[src/rtl/uart_pkg.sv]
// Shared UART definitions: FSM state encoding, default data width and frame length.
// Used by both the receiver (uart_rx) and the transmitter (uart_tx).
package uart_pkg;

    localparam int unsigned UART_DATA_BITS = 8;
    localparam int unsigned UART_FRAME_LEN = UART_DATA_BITS + 2;

    typedef enum logic [1:0] {
        IDLE    = 2'd0,
        DATA    = 2'd1,
        STOP    = 2'd2,
        RECOVER = 2'd3
    } uart_state_t;

endpackage

[src/rtl/uart_rx_if.sv]
// Receiver-side bundle: serial line in, byte holding register out behind valid/ready, status pulses.
interface uart_rx_if
    import uart_pkg::*;
#(
    parameter int unsigned DATA_BITS = UART_DATA_BITS
) ();

    logic                 rx;
    logic [DATA_BITS-1:0] data;
    logic                 valid;
    logic                 ready;
    logic                 frame_err;
    logic                 overrun;
    logic                 busy;

    // master: the receiver; slave: the line driver and byte consumer
    modport master (
        input  rx,
        input  ready,
        output data,
        output valid,
        output frame_err,
        output overrun,
        output busy
    );

    modport slave (
        output rx,
        output ready,
        input  data,
        input  valid,
        input  frame_err,
        input  overrun,
        input  busy
    );

endinterface

[src/rtl/uart_rx_sync.sv]
// Two-flop synchronizer for the serial line; both flops reset to the idle (high) level.
// Only compiled when UART_RX_SYNC_EN is defined, matching its single instantiation in uart_rx.
`ifdef UART_RX_SYNC_EN
module uart_rx_sync (
    input  logic CLK,
    input  logic RESETN,
    input  logic d,
    output logic q
);

    logic meta;

    always_ff @(posedge CLK or negedge RESETN) begin
        if (!RESETN) begin
            meta <= 1'b1;
            q    <= 1'b1;
        end else begin
            meta <= d;
            q    <= meta;
        end
    end

endmodule
`endif

[src/rtl/uart_rx.sv]
// UART receiver sampling the line once per CLK, MSB-first frames, one-entry holding register.
// Optional: define UART_RX_SYNC_EN to insert a 2-flop synchronizer on rx (adds 2 cycles latency).
module uart_rx
    import uart_pkg::*;
#(
    parameter int unsigned DATA_BITS = UART_DATA_BITS
) (
    input  logic      CLK,
    input  logic      RESETN,
    uart_rx_if.master bus
);

    localparam int unsigned CNT_W = (DATA_BITS > 1) ? $clog2(DATA_BITS) : 1;

    logic rx_s;

`ifdef UART_RX_SYNC_EN
    uart_rx_sync u_sync (
        .CLK    (CLK),
        .RESETN (RESETN),
        .d      (bus.rx),
        .q      (rx_s)
    );
`else
    assign rx_s = bus.rx;
`endif

    uart_state_t          state_q,     state_n;
    logic [CNT_W-1:0]     cnt_q,       cnt_n;
    logic [DATA_BITS-1:0] shift_q,     shift_n;
    logic [DATA_BITS-1:0] data_q,      data_n;
    logic                 valid_q,     valid_n;
    logic                 frame_err_q, frame_err_n;
    logic                 overrun_q,   overrun_n;
    logic                 busy_q,      busy_n;

    // State and output registers
    always_ff @(posedge CLK or negedge RESETN) begin
        if (!RESETN) begin
            state_q     <= IDLE;
            cnt_q       <= '0;
            shift_q     <= '0;
            data_q      <= '0;
            valid_q     <= 1'b0;
            frame_err_q <= 1'b0;
            overrun_q   <= 1'b0;
            busy_q      <= 1'b0;
        end else begin
            state_q     <= state_n;
            cnt_q       <= cnt_n;
            shift_q     <= shift_n;
            data_q      <= data_n;
            valid_q     <= valid_n;
            frame_err_q <= frame_err_n;
            overrun_q   <= overrun_n;
            busy_q      <= busy_n;
        end
    end

    // Next-state, holding register and pulse logic
    always_comb begin
        state_n     = state_q;
        cnt_n       = cnt_q;
        shift_n     = shift_q;
        data_n      = data_q;
        valid_n     = valid_q;
        frame_err_n = 1'b0;
        overrun_n   = 1'b0;

        if (valid_q && bus.ready) begin
            valid_n = 1'b0;
        end

        unique case (state_q)
            IDLE: begin
                if (!rx_s) begin
                    state_n = DATA;
                    cnt_n   = CNT_W'(DATA_BITS - 1);
                end
            end
            DATA: begin
                shift_n = {shift_q[DATA_BITS-2:0], rx_s};
                if (cnt_q == '0) begin
                    state_n = STOP;
                end else begin
                    cnt_n = cnt_q - CNT_W'(1);
                end
            end
            STOP: begin
                if (rx_s) begin
                    state_n = IDLE;
                    // A same-edge accept frees the register, so the new byte refills it
                    if (!valid_q || bus.ready) begin
                        data_n  = shift_q;
                        valid_n = 1'b1;
                    end else begin
                        overrun_n = 1'b1;
                    end
                end else begin
                    state_n     = RECOVER;
                    frame_err_n = 1'b1;
                end
            end
            RECOVER: begin
                if (rx_s) begin
                    state_n = IDLE;
                end
            end
            default: begin
                state_n = IDLE;
            end
        endcase

        busy_n = (state_n != IDLE);
    end

    assign bus.data      = data_q;
    assign bus.valid     = valid_q;
    assign bus.frame_err = frame_err_q;
    assign bus.overrun   = overrun_q;
    assign bus.busy      = busy_q;

endmodule
[src/flat_wrapper.sv]
// flat-port wrapper written by rule: the top's interface ports become plain ports
module uart_rx_flat import uart_pkg::*;
#(
    parameter int unsigned DATA_BITS = UART_DATA_BITS
)
  (CLK, RESETN, bus_rx, bus_ready, bus_data, bus_valid, bus_frame_err, bus_overrun, bus_busy);
  uart_rx_if #(.DATA_BITS(DATA_BITS)) bus_i ();
  input  logic CLK;
  input  logic RESETN;
  input wire logic [$bits(bus_i.rx)-1:0] bus_rx;
  input wire logic [$bits(bus_i.ready)-1:0] bus_ready;
  output wire logic [$bits(bus_i.data)-1:0] bus_data;
  output wire logic [$bits(bus_i.valid)-1:0] bus_valid;
  output wire logic [$bits(bus_i.frame_err)-1:0] bus_frame_err;
  output wire logic [$bits(bus_i.overrun)-1:0] bus_overrun;
  output wire logic [$bits(bus_i.busy)-1:0] bus_busy;
  assign bus_i.rx = bus_rx;
  assign bus_i.ready = bus_ready;
  assign bus_data = bus_i.data;
  assign bus_valid = bus_i.valid;
  assign bus_frame_err = bus_i.frame_err;
  assign bus_overrun = bus_i.overrun;
  assign bus_busy = bus_i.busy;
  uart_rx #(.DATA_BITS(DATA_BITS)) u_core (.CLK(CLK), .RESETN(RESETN), .bus(bus_i));
endmodule
[config.mk]
export PLATFORM = asap7
export DESIGN_NAME = uart_rx_flat
export DESIGN_NICKNAME = d
export VERILOG_FILES = /design/src/rtl/uart_pkg.sv /design/src/rtl/uart_rx_if.sv /design/src/rtl/uart_rx_sync.sv /design/src/rtl/uart_rx.sv /design/src/flat_wrapper.sv
export SDC_FILE = /design/constraint.sdc
export NUM_CORES = 1
export LEC_CHECK = 0
export BUFFER_PORTS_ARGS = -buffer_cell BUFx4_ASAP7_75t_R
export CAP_MARGIN = 20
export CORE_UTILIZATION = 58
export CORNER = BC
export CTS_CLUSTER_SIZE = 28
export DETAILED_ROUTE_END_ITERATION = 6
export PLACE_DENSITY_LB_ADDON = 0.15
export SYNTH_ARGS = -nofsm -noshare
export SYNTH_HDL_FRONTEND = slang
export SYNTH_SLANG_ARGS = --single-unit
[constraint.sdc]
# times in ps, capacitances in fF
create_clock -name CLK -period 280 [get_ports CLK]
set_input_delay 14 -clock CLK [delete_from_list [all_inputs] [get_ports CLK]]
set_output_delay 14 -clock CLK [all_outputs]
set_load 0.5 [all_outputs]
==> results of run 1 <==
## worst max-delay path: stages, from the launching register on
cell	delay [ps]
DFFASRHQNx1_ASAP7_75t_R	74
INVx2_ASAP7_75t_R	35
OR4x1_ASAP7_75t_R	57
AOI21x1_ASAP7_75t_R	15
## metal layers
layer	vias up	global-route usage (%)	share of wire, %
M1	419	-	-
M2	572	14.4	36
M3	77	12.2	52
M4	10	1.24	8.9
M5	0	1.27	1.9
M6	0	0	0
M7	-	0	0
## through the flow
| step | setup slack, ps | power [uW] |
|---|---|---|
| 2_1_floorplan | 152 | 468 |
| 3_3_place_gp | 96.4 | 503 |
| 3_5_place_dp | 90.3 | 510 |
| 4_1_cts | 85.6 | 564 |
| 5_1_grt | 77.9 | 581 |
| 6_report | 83.8 | 563 |
## final timing paths
check                                        start                  to  slack (ps)  cells past startpoint
worst max-delay path             u_core.state_q[0]  u_core.bus.data[2]          84                      3
worst min-delay path                        bus_rx   u_core.state_q[0]           7                      3
worst max register to register   u_core.state_q[0]  u_core.bus.data[2]          84                      3
worst min register to register  u_core.bus.data[6]  u_core.bus.data[6]          40                      1
max in group asynchronous                   RESETN  u_core.bus.data[2]         248                      3
min in group asynchronous                   RESETN   u_core.shift_q[2]          11                      3
## repair_timing
action	CTS	global route
setup buffers	0	0
hold buffers	4	0
endpoints found under the hold margin	27	0
## layout make-up
type	count	area, um2	area share (%)
Sequential cell	25	9.48	46.4
Multi-Input combinational cell	54	5.77	28.3
Timing Repair Buffer	19	1.82	8.92
Tap cell	38	1.11	5.42
Tie cell	25	1.09	5.35
Inverter	18	0.860	4.21
Clock buffer	4	0.292	1.43
## power by group through the flow
stage          sequential [uW]  clock [uW]  combinational, uW
6_report                   292        57.3                214
5_1_grt                    297        60.7                223
4_1_cts                    292        57.7                215
3_5_place_dp               297           0                213
3_3_place_gp               294           0                209
2_1_floorplan              271           0                197
## kinds of logic after synthesis
kind of cell | share of synthesized area (%)
simple gates | 15.0
compound gates | 19.0
buf+inv | 10.0
flops | 55.7
other cells | 0.257
## cells in the final DEF, fill, tap and decap left out
cell                     netlist  layout
INVx2_ASAP7_75t_R              1       1
AOI21x1_ASAP7_75t_R           18      18
DFFASRHQNx1_ASAP7_75t_R       25      25
OR4x1_ASAP7_75t_R              1       1
BUFx2_ASAP7_75t_R              4       8
NAND2x1_ASAP7_75t_R            1       1
AND3x1_ASAP7_75t_R            12      12
INVx1_ASAP7_75t_R             16      16
AOI22x1_ASAP7_75t_R            1       1
AO221x1_ASAP7_75t_R            1       1
AO32x1_ASAP7_75t_R             1       1
OA21x2_ASAP7_75t_R             1       1
NOR2x1_ASAP7_75t_R             1       1
AO21x1_ASAP7_75t_R             4       4
TIEHIx1_ASAP7_75t_R            1      25
OAI21x1_ASAP7_75t_R            1       1
OAI22x1_ASAP7_75t_R            1       1
BUFx4_ASAP7_75t_R              0      15
INVx5_ASAP7_75t_R              1       1
AND4x1_ASAP7_75t_R             2       2
OR2x2_ASAP7_75t_R              1       1
AND5x1_ASAP7_75t_R             8       8
## sequential cells by signal, indices dropped and copies added (netlist names)
name                  flops
u_core.state_q            2
u_core.bus.valid          1
u_core.bus.busy           1
u_core.bus.overrun        1
u_core.bus.frame_err      1
u_core.shift_q            8
u_core.cnt_q              3
u_core.bus.data           8
==> impl_metrics.xml, run 1 <==
<?xml version="1.0" encoding="UTF-8"?>
<metrics>
  <group name="critical_path">
    <metric name="endpoint_type_of_the_worst_setup_path" unit="">flip-flop</metric>
    <metric name="worst-setup-path-type" unit="">reg2reg</metric>
    <metric name="worst-endpoint-arrival" unit="ps">218</metric>
    <metric name="crit_fanout" unit="">15</metric>
    <metric name="worstPathRequired" unit="ps">302</metric>
    <metric name="setup.worst_path.start_class" unit="">flip-flop</metric>
  </group>
  <group name="placement">
    <metric name="postPlaceCellArea" unit="um2">19.8</metric>
    <metric name="post-place-cells" unit="">175</metric>
    <metric name="gp_routability_congestion" unit="">0.480</metric>
    <metric name="dp.final_hpwl" unit="um">198</metric>
    <metric name="port_buffers" unit="">15</metric>
  </group>
  <group name="detailed_routing">
    <metric name="via_count" unit="">1078</metric>
    <metric name="dr.pass1.iters" unit="">2</metric>
    <metric name="detail_route.vias_per_cell" unit="">5.89</metric>
    <metric name="antenna_violating_nets_post_route" unit="">0</metric>
    <metric name="m2Wirelength" unit="um">94</metric>
    <metric name="drt-total-wl" unit="um">259</metric>
    <metric name="m4WireLength" unit="um">23</metric>
    <metric name="initialDrtViolationCount" unit="">66</metric>
    <metric name="route.m3.wl" unit="um">135</metric>
    <metric name="post_drt_wl_per_cell" unit="um">1.42</metric>
    <metric name="drt_drc_violations_left" unit="">0</metric>
  </group>
  <group name="logic_synthesis">
    <metric name="synth.top_cells.by_count" unit="">25 x DFFASRHQNx1_ASAP7_75t_R, 18 x AOI21x1_ASAP7_75t_R, 16 x INVx1_ASAP7_75t_R</metric>
    <metric name="synth.avg_cell_area" unit="um2">0.162</metric>
    <metric name="yosys.cell_count.top_type" unit="">DFFASRHQNx1_ASAP7_75t_R</metric>
    <metric name="yosysUniqueCellTypes" unit="">23</metric>
    <metric name="seq_area_frac_synth" unit="%">55.7</metric>
    <metric name="yosys-top-cells-area" unit="">DFFASRHQNx1_ASAP7_75t_R 56%, AOI21x1_ASAP7_75t_R 12%, AND3x1_ASAP7_75t_R 6.2%, AND5x1_ASAP7_75t_R 5.5%, INVx1_ASAP7_75t_R 4.1%</metric>
    <metric name="ys_ff_latch" unit="">25</metric>
    <metric name="synth_top_area_share" unit="%">55.7</metric>
    <metric name="netlist_instances" unit="">105</metric>
    <metric name="synth_flop_cell" unit="">DFFASRHQNx1_ASAP7_75t_R</metric>
    <metric name="async_flop_share" unit="%">100</metric>
    <metric name="synth_largest_area_cell" unit="">DFFASRHQNx1_ASAP7_75t_R</metric>
    <metric name="synthesis.yosys.warnings" unit="">1</metric>
    <metric name="synth.cell_area" unit="um2">17.0</metric>
  </group>
  <group name="timing">
    <metric name="achievable-frequency" unit="GHz">5.10</metric>
    <metric name="fin_worst_hold_slack" unit="ps">6.52</metric>
    <metric name="totalNegativeSetupSlack" unit="ps">0</metric>
    <metric name="timing.final.crit_share" unit="%">70.1</metric>
    <metric name="drv_slew" unit="">0</metric>
    <metric name="final-setup-viol-count" unit="">0</metric>
    <metric name="grt_setup_unrepaired" unit="">false</metric>
    <metric name="min_period" unit="ps">196</metric>
    <metric name="max-slew-margin-rel" unit="%">66.4</metric>
    <metric name="max_slew.worst_pin.slew" unit="ps">107</metric>
    <metric name="timing_hold_violations_final" unit="">0</metric>
    <metric name="timing.clock.skew" unit="ps">3.00</metric>
  </group>
  <group name="floorplan">
    <metric name="io_pins" unit="">16</metric>
    <metric name="core_area" unit="um2">27.4</metric>
    <metric name="initial_core_util" unit="%">62.0</metric>
    <metric name="rows" unit="">19</metric>
    <metric name="floorplan.die_area" unit="um2">55.0</metric>
    <metric name="die_h" unit="um">7.41</metric>
    <metric name="floorplan.die.width" unit="um">7.41</metric>
  </group>
  <group name="power_and_ir_drop">
    <metric name="p_switching" unit="uW">216</metric>
    <metric name="cell_internal_pwr" unit="uW">347</metric>
    <metric name="p_clk_share" unit="%">10.2</metric>
    <metric name="pwr-share-comb" unit="%">37.9</metric>
    <metric name="pwr_cell_area" unit="nW/um2">27600</metric>
    <metric name="power_leakage" unit="uW">0.00926</metric>
    <metric name="worst_ir_drop_vdd" unit="mV">11.2</metric>
    <metric name="seq_power_share" unit="%">51.9</metric>
    <metric name="power.switching_fraction" unit="%">38.4</metric>
  </group>
  <group name="clock_tree">
    <metric name="path_clk_slew" unit="ps">29</metric>
    <metric name="clock_sink_count" unit="">25</metric>
    <metric name="cts_max_level" unit="">1</metric>
    <metric name="cts_max_path_buffers" unit="">2</metric>
    <metric name="clk_latency" unit="ps">35</metric>
    <metric name="clockRootBuffer" unit="">BUFx2_ASAP7_75t_R</metric>
    <metric name="tritoncts" unit="">done</metric>
    <metric name="ctsResizeCount" unit="">0</metric>
    <metric name="clock_buffers_created_by_tritoncts" unit="">3</metric>
  </group>
  <group name="layout">
    <metric name="area_delta_synth_final" unit="%">20.2</metric>
    <metric name="layout_utilization" unit="%">74.5</metric>
    <metric name="stdcell_area" unit="um2">20.4</metric>
    <metric name="drive_gt1_share" unit="%">18.6</metric>
    <metric name="finish.cell_count_without_fillers" unit="">183</metric>
    <metric name="num_antenna_cells" unit="">0</metric>
    <metric name="final.fill_count" unit="">141</metric>
    <metric name="finalNetCount" unit="">150</metric>
  </group>
  <group name="grt">
    <metric name="grt_overflow_total" unit="">0</metric>
    <metric name="grt_pass1_wl" unit="um">452</metric>
    <metric name="gr_util_all_layers" unit="%">5.95</metric>
    <metric name="grt_max_degree" unit="">26</metric>
    <metric name="vias_in_the_first_global_route" unit="">994</metric>
  </group>
  <group name="outcome">
    <metric name="outcome" unit="">completed</metric>
  </group>
  <group name="flow_run">
    <metric name="cap_violations" unit="">0</metric>
  </group>
  <group name="worst_hold_path">
    <metric name="min_path_type" unit="">in2reg</metric>
  </group>
</metrics>
Note: power is estimated with default switching activity, not from simulation.
==> run 2, diff against run 1 <==
--- a/config.mk
+++ b/config.mk
@@ -7,7 +7,7 @@
 export LEC_CHECK = 0
 export BUFFER_PORTS_ARGS = -buffer_cell BUFx4_ASAP7_75t_R
 export CAP_MARGIN = 20
-export CORE_UTILIZATION = 58
+export CORE_UTILIZATION = 57
 export CORNER = BC
 export CTS_CLUSTER_SIZE = 28
 export DETAILED_ROUTE_END_ITERATION = 6
==> constraint.sdc (replaced) <==
# times in ps, capacitances in fF
create_clock -name CLK -period 200 [get_ports CLK]
set_input_delay 10 -clock CLK [delete_from_list [all_inputs] [get_ports CLK]]
set_output_delay 10 -clock CLK [all_outputs]
set_load 0.5 [all_outputs]
==> run 2 against run 1 <==
Routed wire length down 2.3%. Setup slack worse by 40 ps. Clock skew up 0.75 ps. Fmax up 25%. Count of clock-buffer cells in the layout unchanged. Utilization up 0.15 points.
==> impl_metrics.xml, run 2 (synthesis results as in run 1) <==
<?xml version="1.0" encoding="UTF-8"?>
<metrics>
  <group name="clock_tree">
    <metric name="tritoncts" unit="">done</metric>
    <metric name="cts_max_path_buffers" unit="">2</metric>
    <metric name="clock_buffers_created_by_tritoncts" unit="">3</metric>
    <metric name="clock_sink_count" unit="">25</metric>
    <metric name="clockRootBuffer" unit="">BUFx2_ASAP7_75t_R</metric>
    <metric name="path_clk_slew" unit="ps">29</metric>
    <metric name="cts_max_level" unit="">1</metric>
    <metric name="clk_latency" unit="ps">36</metric>
  </group>
  <group name="timing">
    <metric name="final-setup-viol-count" unit="">0</metric>
    <metric name="min_period" unit="ps">156</metric>
    <metric name="timing.final.crit_share" unit="%">78.2</metric>
    <metric name="totalNegativeSetupSlack" unit="ps">0</metric>
    <metric name="timing_hold_violations_final" unit="">0</metric>
    <metric name="achievable-frequency" unit="GHz">6.39</metric>
    <metric name="max-slew-margin-rel" unit="%">74.1</metric>
    <metric name="grt_setup_unrepaired" unit="">false</metric>
    <metric name="drv_slew" unit="">0</metric>
    <metric name="fin_worst_hold_slack" unit="ps">4.99</metric>
    <metric name="timing.clock.skew" unit="ps">3.75</metric>
    <metric name="max_slew.worst_pin.slew" unit="ps">82.8</metric>
  </group>
  <group name="power_and_ir_drop">
    <metric name="worst_ir_drop_vdd" unit="mV">17.9</metric>
    <metric name="power_leakage" unit="uW">0.00948</metric>
    <metric name="pwr_cell_area" unit="nW/um2">38400</metric>
  </group>
  <group name="detailed_routing">
    <metric name="drt-total-wl" unit="um">253</metric>
    <metric name="post_drt_wl_per_cell" unit="um">1.36</metric>
    <metric name="detail_route.vias_per_cell" unit="">5.91</metric>
    <metric name="dr.pass1.iters" unit="">4</metric>
    <metric name="drt_drc_violations_left" unit="">0</metric>
    <metric name="antenna_violating_nets_post_route" unit="">0</metric>
    <metric name="via_count" unit="">1099</metric>
    <metric name="initialDrtViolationCount" unit="">50</metric>
  </group>
  <group name="layout">
    <metric name="num_antenna_cells" unit="">0</metric>
    <metric name="drive_gt1_share" unit="%">20.3</metric>
    <metric name="finalNetCount" unit="">153</metric>
    <metric name="area_delta_synth_final" unit="%">21.6</metric>
    <metric name="mostFrequentLayoutCells" unit="">25 x DFFASRHQNx1_ASAP7_75t_R, 25 x TIEHIx1_ASAP7_75t_R, 18 x AOI21x1_ASAP7_75t_R</metric>
  </group>
  <group name="grt">
    <metric name="grt_overflow_total" unit="">0</metric>
    <metric name="grt_pass1_wl" unit="um">437</metric>
    <metric name="grt_max_degree" unit="">26</metric>
    <metric name="vias_in_the_first_global_route" unit="">1002</metric>
    <metric name="gr_util_all_layers" unit="%">5.85</metric>
  </group>
  <group name="critical_path">
    <metric name="worstPathRequired" unit="ps">222</metric>
    <metric name="worst-endpoint-arrival" unit="ps">179</metric>
    <metric name="endpoint_type_of_the_worst_setup_path" unit="">flip-flop</metric>
    <metric name="crit-reg2reg-capture" unit="">u_core.bus.data[0]</metric>
    <metric name="worst-setup-path-type" unit="">reg2reg</metric>
    <metric name="worst-r2r-cell-count" unit="">3</metric>
    <metric name="worst-r2r-setup-slack" unit="ps">44</metric>
    <metric name="rr_startpoint" unit="">u_core.state_q[0]</metric>
    <metric name="setup.worst_path.start_class" unit="">flip-flop</metric>
    <metric name="crit_fanout" unit="">15</metric>
  </group>
  <group name="floorplan">
    <metric name="floorplan.die_area" unit="um2">55.7</metric>
    <metric name="floorplan.die.width" unit="um">7.46</metric>
    <metric name="initial_core_util" unit="%">61.4</metric>
    <metric name="die_h" unit="um">7.46</metric>
    <metric name="core_area" unit="um2">27.7</metric>
    <metric name="io_pins" unit="">16</metric>
    <metric name="rows" unit="">19</metric>
  </group>
  <group name="placement">
    <metric name="gp_routability_congestion" unit="">0.465</metric>
    <metric name="port_buffers" unit="">15</metric>
    <metric name="dp.final_hpwl" unit="um">188</metric>
  </group>
  <group name="worst_hold_path">
    <metric name="hold-path-endpoint" unit="">u_core.bus.valid</metric>
    <metric name="hold_path_startpoint" unit="">bus_ready</metric>
    <metric name="min_path_cells" unit="">4</metric>
    <metric name="min_path_type" unit="">in2reg</metric>
  </group>
  <group name="outcome">
    <metric name="outcome" unit="">completed</metric>
  </group>
  <group name="flow_run">
    <metric name="cap_violations" unit="">0</metric>
  </group>
</metrics>
## run 2: cell count changes in the layout (fill, tap and decap cells not counted), sizes merged
cell  delta
BUF      +3
## run 2: where the power goes
part	internal (uW)	switching, uW	total, uW
combinational	162	171	333
clock	26.9	52.5	79.4
sequential	303	78.6	382
total	492	302	794
## run 2: layout make-up
type                            count  area [um2]
Tie cell                           25        1.09
Multi-Input combinational cell     54        5.77
Inverter                           18       0.860
Clock buffer                        4       0.292
Timing Repair Buffer               22        2.07
Sequential cell                    25        9.48
Fill cell                         129        7.03
Tap cell                           38        1.11
## run 2: metal layers
layer	wire, um	track usage (%)	vias up
M1	-	-	425
M2	93	13.6	596
M3	133	11.5	68
M4	19	1.67	10
M5	6	2.00	0
M6	0	0	0
M7	0	0	-
## run 2: what timing repair did
item                                   4_1_cts  5_1_grt
resized for setup                            0        0
hold buffers                                 4        1
setup buffers                                0        0
endpoints found under the hold margin       28        1
## run 2: worst max path at each step
stage	from	end	slack, ps	cells after the start
2_1_floorplan	u_core.state_q[0]	u_core.bus.data[0]	72	4
3_3_place_gp	u_core.state_q[0]	u_core.bus.data[2]	52	3
3_5_place_dp	u_core.state_q[0]	u_core.bus.data[3]	50	3
4_1_cts	u_core.state_q[0]	u_core.bus.data[5]	45	3
5_1_grt	u_core.state_q[0]	u_core.bus.data[0]	40	3
6_report	u_core.state_q[0]	u_core.bus.data[0]	44	3
## run 2: stage by stage
stage	util (%)	setup slack, ps	std cells	cell area [um2]	total power (uW)
after floorplan	-	71.7	129	18.1	655
after global placement	72.3	51.6	177	20.0	713
after detailed placement	72.3	50.2	177	20.0	719
after CTS	74.4	44.8	185	20.6	796
after global routing	74.6	39.7	186	20.7	823
final	74.6	43.5	186	20.7	794
## run 2: critical path, stage by stage (launching register included)
cell and delay, ps:
DFFASRHQNx1_ASAP7_75t_R 50, INVx2_ASAP7_75t_R 23, OR4x1_ASAP7_75t_R 53, AOI21x1_ASAP7_75t_R 15
==> run 3, diff against run 2 <==
--- a/config.mk
+++ b/config.mk
@@ -7,7 +7,7 @@
 export LEC_CHECK = 0
 export BUFFER_PORTS_ARGS = -buffer_cell BUFx4_ASAP7_75t_R
 export CAP_MARGIN = 20
-export CORE_UTILIZATION = 57
+export CORE_UTILIZATION = 51
 export CORNER = BC
 export CTS_CLUSTER_SIZE = 28
 export DETAILED_ROUTE_END_ITERATION = 6
==> constraint.sdc (replaced) <==
# times in ps, capacitances in fF
create_clock -name CLK -period 130 [get_ports CLK]
set_input_delay 6.5 -clock CLK [delete_from_list [all_inputs] [get_ports CLK]]
set_output_delay 6.5 -clock CLK [all_outputs]
set_load 0.5 [all_outputs]
==> run 3 against run 2 <==
Sequential share of layout area fell by 6.1 points. Sequential cell count unchanged. The run now ends with negative setup slack unresolved. Global-route usage is 0.21 points higher. Critical path depth grew 1. Count of clock-buffer cells in the layout unchanged. Power increased by 76%. Via count increased by 11%. Fmax rose by 16%. Largest cell class unchanged. Final area up 15%. First-iteration DRC count shrank 52%.
==> impl_metrics.xml, run 3 (synthesis results as in run 1) <==
<?xml version="1.0" encoding="UTF-8"?>
<metrics>
  <group name="outcome">
    <metric name="outcome" unit="">finished with violations</metric>
    <metric name="failed_checks" unit="">negative setup slack</metric>
  </group>
  <group name="floorplan">
    <metric name="floorplan.die.width" unit="um">7.77</metric>
    <metric name="initial_core_util" unit="%">52.4</metric>
    <metric name="floorplan.die_area" unit="um2">60.4</metric>
    <metric name="core_area" unit="um2">32.5</metric>
    <metric name="io_pins" unit="">16</metric>
    <metric name="die_h" unit="um">7.77</metric>
    <metric name="rows" unit="">21</metric>
  </group>
  <group name="detailed_routing">
    <metric name="dr.pass1.iters" unit="">2</metric>
    <metric name="post_drt_wl_per_cell" unit="um">1.54</metric>
    <metric name="detail_route.vias_per_cell" unit="">5.92</metric>
    <metric name="drt_drc_violations_left" unit="">0</metric>
    <metric name="antenna_violating_nets_post_route" unit="">0</metric>
    <metric name="initialDrtViolationCount" unit="">24</metric>
    <metric name="drt-total-wl" unit="um">317</metric>
    <metric name="via_count" unit="">1219</metric>
  </group>
  <group name="layout">
    <metric name="drive_gt1_share" unit="%">33.5</metric>
    <metric name="area_delta_synth_final" unit="%">40.4</metric>
    <metric name="num_antenna_cells" unit="">0</metric>
    <metric name="mostFrequentLayoutCells" unit="">25 x DFFASRHQNx1_ASAP7_75t_R, 25 x TIEHIx1_ASAP7_75t_R, 18 x AOI21x1_ASAP7_75t_R</metric>
    <metric name="finalNetCount" unit="">169</metric>
  </group>
  <group name="critical_path">
    <metric name="critPathCapture" unit="">u_core.bus.data[5]</metric>
    <metric name="endpoint_type_of_the_worst_setup_path" unit="">flip-flop</metric>
    <metric name="worst-r2r-cell-count" unit="">4</metric>
    <metric name="worst-setup-path-type" unit="">reg2reg</metric>
    <metric name="worstPathRequired" unit="ps">156</metric>
    <metric name="crit-reg2reg-capture" unit="">u_core.bus.data[5]</metric>
    <metric name="rr_startpoint" unit="">u_core.bus.valid</metric>
    <metric name="worst-r2r-setup-slack" unit="ps">-5</metric>
    <metric name="worst_setup_path_startpoint" unit="">u_core.bus.valid</metric>
    <metric name="worst-endpoint-arrival" unit="ps">161</metric>
    <metric name="setup.worst_path.start_class" unit="">flip-flop</metric>
    <metric name="crit_fanout" unit="">8</metric>
  </group>
  <group name="power_and_ir_drop">
    <metric name="worst_ir_drop_vdd" unit="mV">30.2</metric>
    <metric name="post_layout_power" unit="uW">1400</metric>
    <metric name="pwr_cell_area" unit="nW/um2">58500</metric>
    <metric name="power_leakage" unit="uW">0.0122</metric>
  </group>
  <group name="worst_hold_path">
    <metric name="min_path_type" unit="">in2async</metric>
  </group>
  <group name="timing">
    <metric name="timing_hold_violations_final" unit="">0</metric>
    <metric name="totalNegativeSetupSlack" unit="ps">-16.7</metric>
    <metric name="fin_ws" unit="ps">-4.80</metric>
    <metric name="max-slew-margin-rel" unit="%">75.1</metric>
    <metric name="timing.final.crit_share" unit="%">104</metric>
    <metric name="timing.clock.skew" unit="ps">2.50</metric>
    <metric name="max_slew.worst_pin.slew" unit="ps">79.8</metric>
    <metric name="min_period" unit="ps">135</metric>
    <metric name="drv_slew" unit="">0</metric>
    <metric name="achievable-frequency" unit="GHz">7.42</metric>
    <metric name="grt_setup_unrepaired" unit="">true</metric>
    <metric name="final-setup-viol-count" unit="">7</metric>
  </group>
  <group name="clock_tree">
    <metric name="clock_sink_count" unit="">25</metric>
    <metric name="cts_max_path_buffers" unit="">2</metric>
    <metric name="clockRootBuffer" unit="">BUFx2_ASAP7_75t_R</metric>
    <metric name="clk_latency" unit="ps">36</metric>
    <metric name="path_clk_slew" unit="ps">29</metric>
    <metric name="cts_max_level" unit="">1</metric>
    <metric name="clock_buffers_created_by_tritoncts" unit="">3</metric>
    <metric name="tritoncts" unit="">done</metric>
  </group>
  <group name="placement">
    <metric name="dp.final_hpwl" unit="um">205</metric>
    <metric name="port_buffers" unit="">15</metric>
    <metric name="gp_routability_congestion" unit="">0.461</metric>
    <metric name="dp_slack" unit="ps">1.67</metric>
  </group>
  <group name="flow_run">
    <metric name="cap_violations" unit="">0</metric>
  </group>
  <group name="grt">
    <metric name="grt_pass1_wl" unit="um">469</metric>
    <metric name="vias_in_the_first_global_route" unit="">1093</metric>
    <metric name="grt_overflow_total" unit="">0</metric>
    <metric name="grt_max_degree" unit="">26</metric>
    <metric name="gr_util_all_layers" unit="%">6.06</metric>
  </group>
</metrics>
==> run 3: through the flow <==
stage | hold WS, ps | util (%) | instances | cell area, um2
global route | 2.93 | 73.5 | 206 | 23.9
floorplan | -10.4 | - | 129 | 18.1
global placement | 15.5 | 64.7 | 189 | 21.0
CTS | 5.04 | 66.9 | 198 | 21.7
detailed placement | 15.4 | 64.7 | 189 | 21.0
finish | 3.86 | 73.5 | 206 | 23.9
==> run 3: area by class of cell <==
type	instances	area, um2
tap	42	1.22
clock buffer	4	0.292
sequential	25	9.48
inverter	18	0.875
fill	139	8.59
tie	25	1.09
multi-input combinational	54	7.14
timing repair buffer	38	3.76
==> run 3: critical path: stages, from the launching register on <==
cell                     delay (ps)
DFFASRHQNx1_ASAP7_75t_R          49
BUFx3_ASAP7_75t_R                19
OR2x6_ASAP7_75t_R                22
AND5x1_ASAP7_75t_R               23
AOI21x1_ASAP7_75t_R              10
==> run 3: how the worst min path moves through the flow <==
stage | start | to | slack, ps
2_1_floorplan | RESETN | u_core.bus.busy | -10
6_report | RESETN | u_core.bus.busy | 4
5_1_grt | bus_ready | u_core.bus.overrun | 3
3_5_place_dp | RESETN | u_core.bus.busy | 15
3_3_place_gp | RESETN | u_core.bus.frame_err | 15
4_1_cts | bus_ready | u_core.bus.overrun | 5
==> run 3: what timing repair did <==
item                                   4_1_cts  5_1_grt
cloned                                       0        1
pin swaps                                    0       12
setup buffers                                0        7
resized for setup                            1       13
endpoints found under the hold margin       31        0
hold buffers                                 5        0
setup endpoints to repair                   16       17
==> run 3: where the power goes <==
part / internal (uW) / switching (uW)
clock: 41.4 / 84.9
sequential: 466 / 110
combinational: 357 / 337
total: 864 / 532
==> run 3: metal layers <==
layer	track usage, %	vias up	part of all wire (%)	wire length, um
M2	13.1	679	33	106
M3	12.6	70	56	178
M5	2.25	0	2.5	8
M7	0	-	0	0
M1	-	457	-	-
M6	0	0	0	0
M4	1.82	13	7.6	24
